<file path="config.mk">
export PLATFORM = ihp-sg13g2
export DESIGN_NAME = cmd_resp_uart_tx
export DESIGN_NICKNAME = d
export VERILOG_FILES = /design/src/rtl/cmd_resp_pkg.sv /design/src/rtl/resp_fifo.sv /design/src/rtl/cmd_resp_uart_tx.sv
export SDC_FILE = /design/constraint.sdc
export NUM_CORES = 1
export LEC_CHECK = 0
export BUFFER_PORTS_ARGS = -buffer_cell sg13g2_buf_2
export CORE_MARGIN = 35
export CORE_UTILIZATION = 37
export CTS_CLUSTER_DIAMETER = 40
export DETAILED_ROUTE_END_ITERATION = 8
export SLEW_MARGIN = 10
export SYNTH_ARGS = -nofsm -noshare
export SYNTH_HDL_FRONTEND = slang
export SYNTH_SLANG_ARGS = --single-unit
export TNS_END_PERCENT = 5
</file>
<file path="constraint.sdc">
create_clock -name clk -period 1.16 [get_ports clk]
set_input_delay 0.116 -clock clk [delete_from_list [all_inputs] [get_ports clk]]
set_output_delay 0.116 -clock clk [all_outputs]
set_load 0.005 [all_outputs]
</file>
<file path="src/rtl/cmd_resp_pkg.sv">
// Shared types, constants and helpers for the command-response UART transmitter.
package cmd_resp_pkg;

  localparam int unsigned UART_DATA_BITS = 8;
  localparam int unsigned UART_STOP_BITS = 1;

  typedef enum logic [1:0] {
    IDLE,
    START,
    DATA,
    STOP
  } uart_tx_state_t;

  function automatic int unsigned clks_per_bit(input int unsigned clk_hz,
                                               input int unsigned baud);
    return (clk_hz + baud / 2) / baud;
  endfunction

endpackage

</file>
<file path="src/rtl/resp_fifo.sv">
// Synchronous FIFO with registered count/full/empty; writes while full are dropped.
module resp_fifo #(
  parameter int unsigned DEPTH = 16,
  parameter int unsigned W     = 8,
  localparam int unsigned PTR_W = $clog2(DEPTH),
  localparam int unsigned CNT_W = PTR_W + 1
) (
  input  logic             clk,
  input  logic             rst,
  input  logic             push,
  input  logic [W-1:0]     push_data,
  input  logic             pop,
  output logic [W-1:0]     head_data,
  output logic [CNT_W-1:0] count,
  output logic             full,
  output logic             empty,
  output logic             overflow_c
);

  if (DEPTH < 2 || (DEPTH & (DEPTH - 1)) != 0) begin : g_bad_depth
    $error("resp_fifo: DEPTH must be a power of 2 and at least 2");
  end

  logic [W-1:0]     mem_q [DEPTH];
  logic [PTR_W-1:0] wr_ptr_q, wr_ptr_d;
  logic [PTR_W-1:0] rd_ptr_q, rd_ptr_d;
  logic [CNT_W-1:0] count_q, count_d;
  logic             full_q, full_d;
  logic             empty_q, empty_d;
  logic             push_ok, pop_ok;

  // Room and occupancy are judged on the pre-edge count only.
  always_comb begin
    push_ok    = push && (count_q < CNT_W'(DEPTH));
    pop_ok     = pop && (count_q != '0);
    overflow_c = push && !push_ok;
    wr_ptr_d   = wr_ptr_q + PTR_W'(push_ok);
    rd_ptr_d   = rd_ptr_q + PTR_W'(pop_ok);
    count_d    = count_q + CNT_W'(push_ok) - CNT_W'(pop_ok);
    full_d     = (count_d == CNT_W'(DEPTH));
    empty_d    = (count_d == '0);
  end

  always_ff @(posedge clk or negedge rst) begin
    if (!rst) begin
      wr_ptr_q <= '0;
      rd_ptr_q <= '0;
      count_q  <= '0;
      full_q   <= 1'b0;
      empty_q  <= 1'b1;
    end else begin
      wr_ptr_q <= wr_ptr_d;
      rd_ptr_q <= rd_ptr_d;
      count_q  <= count_d;
      full_q   <= full_d;
      empty_q  <= empty_d;
    end
  end

  always_ff @(posedge clk) begin
    if (push_ok) mem_q[wr_ptr_q] <= push_data;
  end

  assign head_data = mem_q[rd_ptr_q];
  assign count     = count_q;
  assign full      = full_q;
  assign empty     = empty_q;

endmodule

</file>
<file path="src/rtl/cmd_resp_uart_tx.sv">
// Buffers response bytes and serialises them as back-to-back 8N1 UART frames.
module cmd_resp_uart_tx
  import cmd_resp_pkg::*;
#(
  parameter int unsigned CLK_FREQ_HZ = 100_000_000,
  parameter int unsigned BAUD        = 115200,
  parameter int unsigned FIFO_DEPTH  = 16,
  parameter int unsigned DATA_W      = 8,
  localparam int unsigned LVL_W      = $clog2(FIFO_DEPTH) + 1
) (
  input  logic              clk,
  input  logic              rst,
  input  logic [DATA_W-1:0] cmd_resp_wr_data,
  input  logic              cmd_resp_wr_en,
  output logic              cmd_resp_full,
  output logic              resp_overflow,
  input  logic              overflow_clr,
  output logic [LVL_W-1:0]  fifo_level,
  output logic              tx_busy,
  output logic              uart_tx
);

  localparam int unsigned CLKS_PER_BIT = clks_per_bit(CLK_FREQ_HZ, BAUD);
  localparam int unsigned STOP_CLKS    = UART_STOP_BITS * CLKS_PER_BIT;
  localparam int unsigned BAUD_W       = $clog2(STOP_CLKS);
  localparam int unsigned BIT_W        = $clog2(UART_DATA_BITS);

  if (DATA_W != UART_DATA_BITS) begin : g_bad_data_w
    $error("cmd_resp_uart_tx: DATA_W must be 8");
  end
  if (CLKS_PER_BIT < 2) begin : g_bad_baud
    $error("cmd_resp_uart_tx: CLKS_PER_BIT must be at least 2");
  end

  logic [DATA_W-1:0] head_data;
  logic              fifo_empty;
  logic              fifo_ovf_c;
  logic              pop_c;

  resp_fifo #(
    .DEPTH (FIFO_DEPTH),
    .W     (DATA_W)
  ) u_fifo (
    .clk        (clk),
    .rst        (rst),
    .push       (cmd_resp_wr_en),
    .push_data  (cmd_resp_wr_data),
    .pop        (pop_c),
    .head_data  (head_data),
    .count      (fifo_level),
    .full       (cmd_resp_full),
    .empty      (fifo_empty),
    .overflow_c (fifo_ovf_c)
  );

  uart_tx_state_t    state_q, state_d;
  logic [BAUD_W-1:0] baud_q, baud_d;
  logic [BIT_W-1:0]  bit_q, bit_d;
  logic [DATA_W-1:0] shift_q, shift_d;
  logic              tx_q, tx_d;
  logic              busy_q;
  logic              ovf_q, ovf_d;
  logic              bit_end, stop_end;

  // Next state; uart_tx is computed for the state being entered so the pin is a flop.
  always_comb begin
    state_d  = state_q;
    baud_d   = baud_q;
    bit_d    = bit_q;
    shift_d  = shift_q;
    tx_d     = tx_q;
    pop_c    = 1'b0;
    bit_end  = (baud_q == BAUD_W'(CLKS_PER_BIT - 1));
    stop_end = (baud_q == BAUD_W'(STOP_CLKS - 1));
    ovf_d    = fifo_ovf_c | (ovf_q & ~overflow_clr);

    case (state_q)
      IDLE: begin
        if (!fifo_empty) begin
          pop_c   = 1'b1;
          shift_d = head_data;
          bit_d   = '0;
          baud_d  = '0;
          state_d = START;
          tx_d    = 1'b0;
        end
      end
      START: begin
        if (bit_end) begin
          baud_d  = '0;
          state_d = DATA;
          tx_d    = shift_q[0];
        end else begin
          baud_d = baud_q + BAUD_W'(1);
        end
      end
      DATA: begin
        if (bit_end) begin
          baud_d = '0;
          if (bit_q == BIT_W'(UART_DATA_BITS - 1)) begin
            state_d = STOP;
            tx_d    = 1'b1;
          end else begin
            shift_d = shift_q >> 1;
            bit_d   = bit_q + BIT_W'(1);
            tx_d    = shift_d[0];
          end
        end else begin
          baud_d = baud_q + BAUD_W'(1);
        end
      end
      STOP: begin
        if (stop_end) begin
          baud_d = '0;
          if (!fifo_empty) begin
            pop_c   = 1'b1;
            shift_d = head_data;
            bit_d   = '0;
            state_d = START;
            tx_d    = 1'b0;
          end else begin
            state_d = IDLE;
            tx_d    = 1'b1;
          end
        end else begin
          baud_d = baud_q + BAUD_W'(1);
        end
      end
      default: begin
        state_d = IDLE;
        tx_d    = 1'b1;
      end
    endcase
  end

  always_ff @(posedge clk or negedge rst) begin
    if (!rst) begin
      state_q <= IDLE;
      baud_q  <= '0;
      bit_q   <= '0;
      shift_q <= '0;
      tx_q    <= 1'b1;
      busy_q  <= 1'b0;
      ovf_q   <= 1'b0;
    end else begin
      state_q <= state_d;
      baud_q  <= baud_d;
      bit_q   <= bit_d;
      shift_q <= shift_d;
      tx_q    <= tx_d;
      busy_q  <= (state_d != IDLE);
      ovf_q   <= ovf_d;
    end
  end

  assign uart_tx       = tx_q;
  assign tx_busy       = busy_q;
  assign resp_overflow = ovf_q;

endmodule

</file>
# Word-level counts from Yosys, hierarchy flattened
# Memories as Yosys holds them, arrays and structs flattened.
# Cells that the tools add are included.
totals:
  out_inout_bits: 9
  ramBits: 128
  word_cells: 78
  in_bits: 12
  n_memories: 1
  ff_bits: 41
memory_table:
  columns: ["name", "depth", "word_bits", "rd", "rd_ports_with_merged_regs", "wr", "line", "text"]
  rows:
  - ["u_fifo.mem_q", 16, 8, 1, 0, 1, "resp_fifo.sv:24", "logic [W-1:0] mem_q [DEPTH];"]
op_classes:
  magnitude_cmp: 1
  reduce_logical: 12
  muxes: 32
  add_sub_neg: 6
  bitwise: 3
  eq_ne: 11
op_table:
  columns: ["operator", "n"]
  rows:
  - ["$mux W8", 4]
  - ["$pmux W8 S3", 1]
  - ["$mux W10", 2]
  - ["$pmux W10 S2", 1]
  - ["$mux W3", 4]
  - ["$mux W1", 11]
  - ["$add A10 B1 Y10 const B", 1]
  - ["$eq A10 B10 Y1 const B", 1]
  - ["$mux W2", 5]
  - ["$ne A2 B2 Y1 const B", 5]
  - ["$pmux W3 S3", 1]
  - ["$add A4 B1 Y4", 2]
  - ["$pmux W2 S4", 1]
  - ["$reduce_and A4 Y1", 2]
  - ["$add A5 B1 Y5", 1]
  - ["$eq A5 B5 Y1 const B", 1]
  - ["$logic_not A5 Y1", 1]
  - ["$lt A5 B5 Y1 const B", 1]
  - ["$reduce_bool A5 Y1", 1]
  - ["$sub A5 B1 Y5", 1]
  - ["$eq A2 B2 Y1 const B", 2]
  - ["$pmux W1 S4", 1]
  - ["$add A3 B1 Y3 const B", 1]
  - ["$eq A3 B3 Y1 const B", 1]
  - ["other kinds (11)", 13]

# Longest topological paths before layout
# Gate-level depths: netlist of run 1.
depth:
  ltp_word: 6
  depth_mapped: 9
  depth_no_buf: 5

# By module
# A second synthesis of run 1 with hierarchy kept.
unflattened:
  cells_unflattened: 612
  area_unflattened_um2: 14719.4
by_module_without_submodules:
  columns: ["mod", "area_per_inst_um2", "n_inst", "seq_area_each_um2", "cells_each"]
  rows:
  - ["resp_fifo", 12154.0, 1, 7005.4, 466]
  - ["cmd_resp_uart_tx", 2565.4, 1, 1273.7, 146]

# Worst setup path before layout of run 1
# OpenSTA, ideal clock, no wires.
synth_timing:
  kind: "reg-to-reg"
  from: "reg u_fifo.rd_ptr_q[2]"
  to: "reg shift_q[4]"
  path_buffers: 3
  t_required_ns: 1.035
  setup_slack_ns: -0.077
  stages_incl_launch_ff: 9
  t_arrival_ns: 1.112
  synth_period_minus_slack_ns: 1.237
  cell_sequence: "dfrbpq_1 buf_2 buf_4 buf_8 mux4_1 a22oi_1 a21oi_1 a221oi_1 a21oi_1"
synth_via:
  elab_chain_cells: 4
synth_rtl:
  columns: ["item", "line", "text"]
  rows:
  - ["start, declared", "resp_fifo.sv:26", "logic [PTR_W-1:0] rd_ptr_q, rd_ptr_d;"]
  - ["start signal, assigned", "resp_fifo.sv:53", "rd_ptr_q <= rd_ptr_d;"]
  - ["$mem_v2 Z16 W8 *", null, null]
  - ["$mux W8 *", "cmd_resp_uart_tx.sv:79, cmd_resp_uart_tx.sv:115", null]
  - ["$mux W8", "cmd_resp_uart_tx.sv:113", "if (stop_end) begin"]
  - ["$pmux W8 S3 *", "cmd_resp_uart_tx.sv:77", "case (state_q)"]
  - ["end signal, assigned", "cmd_resp_uart_tx.sv:149", "shift_q <= shift_d;"]
  - ["end, declared", "cmd_resp_uart_tx.sv:59", "logic [DATA_W-1:0] shift_q, shift_d;"]
# Every way passes the cells marked *; elsewhere a longest branch is shown, timed or not. The select of a mux whose other input is x is not followed.
# A chain may end at the register's enable or synchronous reset.

# Final worst setup path of run 1
layout_timing:
  from: "reg u_fifo.rd_ptr_q[2]"
  to: "reg shift_q[1]"
# The elaborated chain is that of the path after synthesis.

==> results.sh, run 1 <==
export IMPL_setup_viol=8
export IMPL_ir_drop_mv=11.2
export IMPL_wl_per_cell_um=27.6
export IMPL_detailedPlace_worstSlack_ps=-168
export IMPL_path_clk_slew_ps=30
export IMPL_required_ps=1410
export IMPL_drv_cap=0
export IMPL_dp_hpwl_mm=18.2
export IMPL_synth_distinct_cells=37
export IMPL_metal2Wirelength_mm=12.8
export IMPL_total_power_mw=14.2
export IMPL_setup_slack_ps=-70.7
export IMPL_drv_fanout=1
export IMPL_slew_viol_final=0
export IMPL_crit_path_end_kind="flip-flop"
export IMPL_drive_above_1_share_pct=18.2
export IMPL_tightest_slew_ps=231
export IMPL_hp_class="in2reg"
export IMPL_relSlewSlack_pct=90.8
export IMPL_crit_fanout=8
export IMPL_dr_total_vias=5161
export IMPL_rsz0062_at_grt="true"
export IMPL_initial_core_util_pct=37.6
export IMPL_yosysWarningCount=1
export IMPL_routed_wl_mm=24.5
export IMPL_slowest_delay_ps=240
export IMPL_htree_levels=5
export IMPL_cts_tree="built"
export IMPL_finalHoldViolCount=0
export IMPL_critPathKind="reg2reg"
export IMPL_netlist_area_mm2=0.0148
export IMPL_cts_buffer_depth=3
export IMPL_numCtsBuffers=49
export IMPL_final_net_count=892
export IMPL_cp_common_cell="mux2_1"
export IMPL_crit_path_start_kind="flip-flop"
export IMPL_antenna_found_initial=0
export IMPL_die_area_mm2=0.0728
export IMPL_place_port_buffers=20
export IMPL_slowest_stage="mux4_1"
export IMPL_die_x_um=270
export IMPL_worstPathCellList="buf_8 -> buf_8 -> mux4_1 -> mux2_1 -> mux2_1 -> mux2_1 -> mux2_1"
export IMPL_fmax_mhz=813
export IMPL_crit_family="multiplexers"
export IMPL_whs_ps=66.7
export IMPL_period_share_pct=106
export IMPL_final_min_clock_period_ps=1230
export IMPL_seq_area_frac_synth_pct=56.1
export IMPL_grt_use_total_pct=4.54
export IMPL_cts_root_buf="buf_8"
export IMPL_clk_latency_ps=380
export IMPL_std_cell_rows=52
export IMPL_syn_area_per_cell_um2=23.6
export IMPL_route_metal4_wl_um=178
export IMPL_first_iter_violations=170
export IMPL_antenna_cells=0
export IMPL_skew_ps=13.5
export IMPL_drc_errors=0
export IMPL_area_delta_synth_final_pct=24.6
export IMPL_p_leak_nw=1430
export IMPL_grt_pass1_wl_mm=38.5
export IMPL_top_layer="Metal4"
export IMPL_yosys_register_bits=169
export IMPL_status="finished, violations left"
export IMPL_grt_overflow=0
export IMPL_vias_per_cell=5.82
export IMPL_ios=21
export IMPL_grt_pass1_vias=5676
export IMPL_drt_pass1_iter_count=4
export IMPL_n_tap_cell=0
export IMPL_arrival_ps=1480
export IMPL_gp_congestion=0.470
export IMPL_die_height_um=270
export IMPL_power_density_mw_per_mm2=772
export IMPL_fill_cells=2186
export IMPL_critical_path_buf_inv_count=2
export IMPL_synthFlopType="dfrbpq_1"
export IMPL_antenna_left=0
export IMPL_core_mm2=0.0392
export IMPL_syn_inst=625
export IMPL_grt_max_degree=17
export IMPL_violations="fanout limit, setup timing"
export IMPL_wl_metal3_mm=11.5
export IMPL_clock_sinks=169
-- worst paths after layout --
check	startpoint	to	slack, ps	cells past startpoint
worst min register to register	shift_q[6]$_DFFE_PN0P_	shift_q[6]$_DFFE_PN0P_	280	2
min in group asynchronous	rst	shift_q[7]$_DFFE_PN0P_	90	2
worst max-delay path	u_fifo.rd_ptr_q[2]$_DFF_PN0_	shift_q[1]$_DFFE_PN0P_	-70	7
worst max register to register	u_fifo.rd_ptr_q[2]$_DFF_PN0_	shift_q[1]$_DFFE_PN0P_	-70	7
max in group asynchronous	rst	u_fifo.count[1]$_DFF_PN0_	830	3
worst min-delay path	cmd_resp_wr_en	u_fifo.wr_ptr_q[1]$_DFF_PN0_	70	4
-- synth_stat cells (all sizes together) (5+ instances only) --
| cell | instances | area share (%) |
|---|---|---|
| nand3 | 9 | 0.55 |
| buf | 68 | 4.3 |
| nor3 | 12 | 0.74 |
| mux4 | 32 | 8.3 |
| and3 | 5 | 0.43 |
| a22oi | 14 | 1.0 |
| xnor2 | 6 | 0.59 |
| a21oi | 22 | 1.4 |
| and2 | 11 | 0.68 |
| mux2 | 146 | 18 |
| nor2 | 27 | 1.4 |
| o21ai | 22 | 1.4 |
| a221oi | 8 | 0.79 |
| inv | 21 | 0.77 |
| nand2 | 15 | 0.76 |
| dfrbpq | 169 | 56 |
| nor4 | 5 | 0.44 |
| xor2 | 5 | 0.49 |
| nor2b | 5 | 0.33 |
-- cell families (layout without fill, tap and decap cells) --
| kind of cell | count (synthesis) | in the layout | share of synthesized area (%) |
|---|---|---|---|
| AOI/OAI and AO/OA | 70 | 70 | 4.90 |
| xor gates and xnor gates | 11 | 11 | 1.08 |
| buffers and inverters | 89 | 224 | 5.07 |
| DFF | 169 | 169 | 56.1 |
| muxes | 178 | 178 | 26.2 |
| other | 1 | 128 | 0.0491 |
| and+or+nand+nor | 107 | 107 | 6.63 |
-- report_power, final --
part	internal, mW	total, mW	switching (mW)
Clock	4.11	6.02	1.91
Sequential	7.92	7.96	0.0330
Combinational	0.0918	0.234	0.142
-- repair_timing --
action	4_1_cts	5_1_grt
pin swaps	6	10
resized for setup	15	30
setup buffers	0	3
hold endpoints to repair	14	0
endpoints found under the setup margin	65	158
hold buffers	7	0
-- per-layer routing --
layer,vias up,track usage [%]
Metal5,-,0
Metal4,0,0
Metal3,38,7.88
Metal2,2317,10.5
Metal1,2806,-
-- sequential cells by signal, summed over array words and instances, names as in the netlist --
| signal | cells |
|---|---|
| u_fifo.empty | 1 |
| u_fifo.full | 1 |
| bit_q | 3 |
| u_fifo.count | 5 |
| u_fifo.mem_q | 128 |
| shift_q | 8 |
| baud_q | 10 |
| u_fifo.wr_ptr_q | 4 |
| resp_overflow | 1 |
| uart_tx | 1 |
| tx_busy | 1 |
| u_fifo.rd_ptr_q | 4 |
| state_q | 2 |
-- final cells by class --
cell class	instances	area, µm²	share of cell area [%]
clock buffer	49	1500	8.17
clock inverter	9	49.0	0.266
inverter	21	114	0.621
multi-input combinational	366	5830	31.7
sequential	169	8280	45.0
tie	128	929	5.05
timing repair buffer	145	1690	9.20
-- worst reg2reg max path, stage by stage (launching register included) --
cell,delay (ps)
dfrbpq_1,190
buf_8,100
buf_8,80
mux4_1,240
mux2_1,150
mux2_1,120
mux2_1,120
mux2_1,110
-- per-stage QoR --
stage,instance area (µm²),instances,TNS (ps),util [%]
floorplan,15700,752,-140,-
global placement,16500,819,-4350,42.1
detailed placement,16500,819,-4550,42.1
CTS,18300,884,-324,46.5
global route,18400,887,-5550,46.9
finish,18400,887,-217,46.9
-- cell usage in the layout (no fill, tap or decap), types with 5 or more instances in the layout --
cell           count
buf_4              7
tiehi            128
o21ai_1           22
dfrbpq_1         167
nor2_2            11
nand3_1            9
buf_16            17
xor2_1             5
mux4_1            32
a221oi_1           8
and2_1            11
nor3_1            10
nor2_1            16
xnor2_1            6
a21oi_1           20
and3_1             5
a22oi_1           14
buf_2             53
buf_8             57
buf_1             53
dlygate4sd3_1      7
nand2_1           13
mux2_1           146
inv_1             30
(Power assumes the default switching activity.)
==> run 2: changes to the inputs <==
==> constraint.sdc (replaced) <==
create_clock -name clk -period 1.47 [get_ports clk]
set_input_delay 0.147 -clock clk [delete_from_list [all_inputs] [get_ports clk]]
set_output_delay 0.147 -clock clk [all_outputs]
set_load 0.005 [all_outputs]
==> run 2 against run 1 <==
Net effect:
- the flow finishes with violations (fanout limit)
- total power is 21% lower
- critical endpoint unchanged
- sequential share of layout area up 2.0 points
- clock skew is 7.0 ps lower
- critical path depth decreased by 1
- largest power group unchanged
- die area unchanged
- first-iteration DRC count fell by 19%
- sequential power decreased by 21%
==> results.sh, run 2 (synthesis gave the netlist of run 1 again) <==
export IMPL_status="finished, violations left"
export IMPL_violations="fanout limit"
export IMPL_initial_core_util_pct=37.6
export IMPL_antenna_cells=0
export IMPL_finish_utilization_pct=44.9
export IMPL_fill_cells=2193
export IMPL_grt_use_total_pct=4.35
export IMPL_place_inst=784
export IMPL_wl_per_cell_um=28.1
export IMPL_power_density_mw_per_mm2=636
export IMPL_slowest_delay_ps=260
export IMPL_place_port_buffers=20
export IMPL_critPathKind="reg2reg"
export IMPL_setup_tns_ps=0
export IMPL_largest_register_ffs=128
export IMPL_clk_latency_ps=370
export IMPL_setup_viol=0
export IMPL_p_leak_nw=1470
export IMPL_grt_pass1_wl_mm=36.7
export IMPL_final_net_count=853
export IMPL_detailedPlace_worstSlack_ps=70.6
export IMPL_ios=21
export IMPL_placed_cell_area_mm2=0.0160
export IMPL_drt_pass1_iter_count=4
export IMPL_hp_class="in2async"
export IMPL_required_ps=1730
export IMPL_crit_family="simple AND/OR/NAND/NOR gates"
export IMPL_tightest_slew_ps=288
export IMPL_arrival_ps=1590
export IMPL_grt_pass1_vias=5459
export IMPL_fmax_mhz=749
export IMPL_top_regs="u_fifo.mem_q x128, baud_q x10, shift_q x8"
export IMPL_clock_sinks=169
export IMPL_mostFrequentLayoutCell="dfrbpq_1"
export IMPL_cts_tree="built"
export IMPL_dr_total_vias=5061
export IMPL_first_iter_violations=138
export IMPL_crit_path_start_kind="flip-flop"
export IMPL_skew_ps=6.43
export IMPL_grt_overflow=0
export IMPL_routed_wl_mm=23.9
export IMPL_r2r_end="shift_q[1]$_DFFE_PN0P_"
export IMPL_die_height_um=270
export IMPL_period_share_pct=90.8
export IMPL_drv_cap=0
export IMPL_drive_above_1_share_pct=11.6
export IMPL_n_tap_cell=0
export IMPL_drc_errors=0
export IMPL_die_x_um=270
export IMPL_core_mm2=0.0392
export IMPL_die_area_mm2=0.0728
export IMPL_dp_hpwl_mm=17.6
export IMPL_worstPathCellList="nand2_2 -> nor4_2 -> a21o_1 -> buf_1 -> nor2_2 -> mux2_1"
export IMPL_gp_congestion=0.482
export IMPL_ff2ff_path_depth=6
export IMPL_cts_buffer_depth=3
export IMPL_reg2reg_from="baud_q[0]$_DFFE_PN0P_"
export IMPL_reg2reg_slack_ps=130
export IMPL_slowest_stage="nor4_2"
export IMPL_fin_area_mm2=0.0176
export IMPL_postCtsSetupBuffers=0
export IMPL_finalHoldViolCount=0
export IMPL_fin_cells=848
export IMPL_vias_per_cell=5.97
export IMPL_crit_fanout=8
export IMPL_slew_viol_final=0
export IMPL_area_delta_synth_final_pct=19.2
export IMPL_cts_root_buf="buf_8"
export IMPL_antenna_found_initial=0
export IMPL_antenna_left=0
export IMPL_setup_slack_ps=135
export IMPL_std_cell_rows=52
export IMPL_layout_common_cells="169 x dfrbpq_1, 146 x mux2_1, 128 x tiehi"
export IMPL_drv_fanout=1
export IMPL_crit_path_end_kind="flip-flop"
export IMPL_grt_max_degree=17
export IMPL_critical_path_buf_inv_count=1
export IMPL_relSlewSlack_pct=88.5
export IMPL_ir_drop_mv=7.08
export IMPL_regMostFlops="u_fifo.mem_q"
export IMPL_final_min_clock_period_ps=1340
export IMPL_htree_levels=5
export IMPL_numCtsBuffers=49
export IMPL_path_clk_slew_ps=30
export IMPL_rsz0062_at_grt="false"
## run 2: changes by cell type in the layout (fill, tap and decap cells not counted), sizes merged
cell,change
buf,-38
dlygate4sd3,-1
## run 2: area by class of cell
class | instances | area, µm² | area share (%)
inverter | 21 | 114 | 0.649
tie | 128 | 929 | 5.28
timing repair buffer | 106 | 998 | 5.67
clock inverter | 9 | 49.0 | 0.278
sequential | 169 | 8280 | 47.0
multi-input combinational | 366 | 5730 | 32.6
clock buffer | 49 | 1500 | 8.54
## run 2: layer usage
layer	global-route usage [%]	routed length (µm)	vias up
Metal4	0	321	0
Metal2	9.75	12000	2276
Metal3	7.80	11600	57
Metal5	0	0	-
Metal1	-	-	2728
## run 2: worst max-delay path by stage
stage / start / endpoint / slack (ps) / cells past startpoint
6_report: baud_q[0]$_DFFE_PN0P_ / shift_q[1]$_DFFE_PN0P_ / 130 / 6
3_3_place_gp: cmd_resp_wr_en / u_fifo.mem_q[14][6]$_DFFE_PP_ / 60 / 6
4_1_cts: u_fifo.count[4]$_DFF_PN0_ / u_fifo.mem_q[14][4]$_DFFE_PP_ / 110 / 5
3_5_place_dp: cmd_resp_wr_en / u_fifo.mem_q[14][4]$_DFFE_PP_ / 70 / 6
2_1_floorplan: u_fifo.rd_ptr_q[2]$_DFF_PN0_ / shift_q[4]$_DFFE_PN0P_ / 230 / 8
5_1_grt: u_fifo.count[4]$_DFF_PN0_ / u_fifo.mem_q[12][0]$_DFFE_PP_ / 20 / 5
## run 2: worst register-to-register path: cells and delay by family, from the launching register on
| family | cells | stage delay (ps) |
|---|---|---|
| buf+inv | 1 | 180 |
| simple gates | 3 | 480 |
| mux | 1 | 150 |
| flops | 1 | 230 |
| compound gates | 1 | 190 |
## run 2: power breakdown
part	internal (mW)	switching, mW	total, mW
sequential	6.25	0.0256	6.28
combinational	0.0681	0.111	0.179
clock	3.24	1.49	4.74
## run 2: timing repair
action                     in CTS  in global routing
setup endpoints to repair       0                  1
hold endpoints to repair       10                  0
resized for setup               0                  1
hold buffers                    6                  0
## run 2: through the flow
step | hold WS, ps | total power [mW]
2_1_floorplan | 244 | 6.43
6_report | 19.7 | 11.2
3_5_place_dp | 282 | 6.50
4_1_cts | 5.89 | 11.2
5_1_grt | 1.88 | 11.5
3_3_place_gp | 279 | 6.49
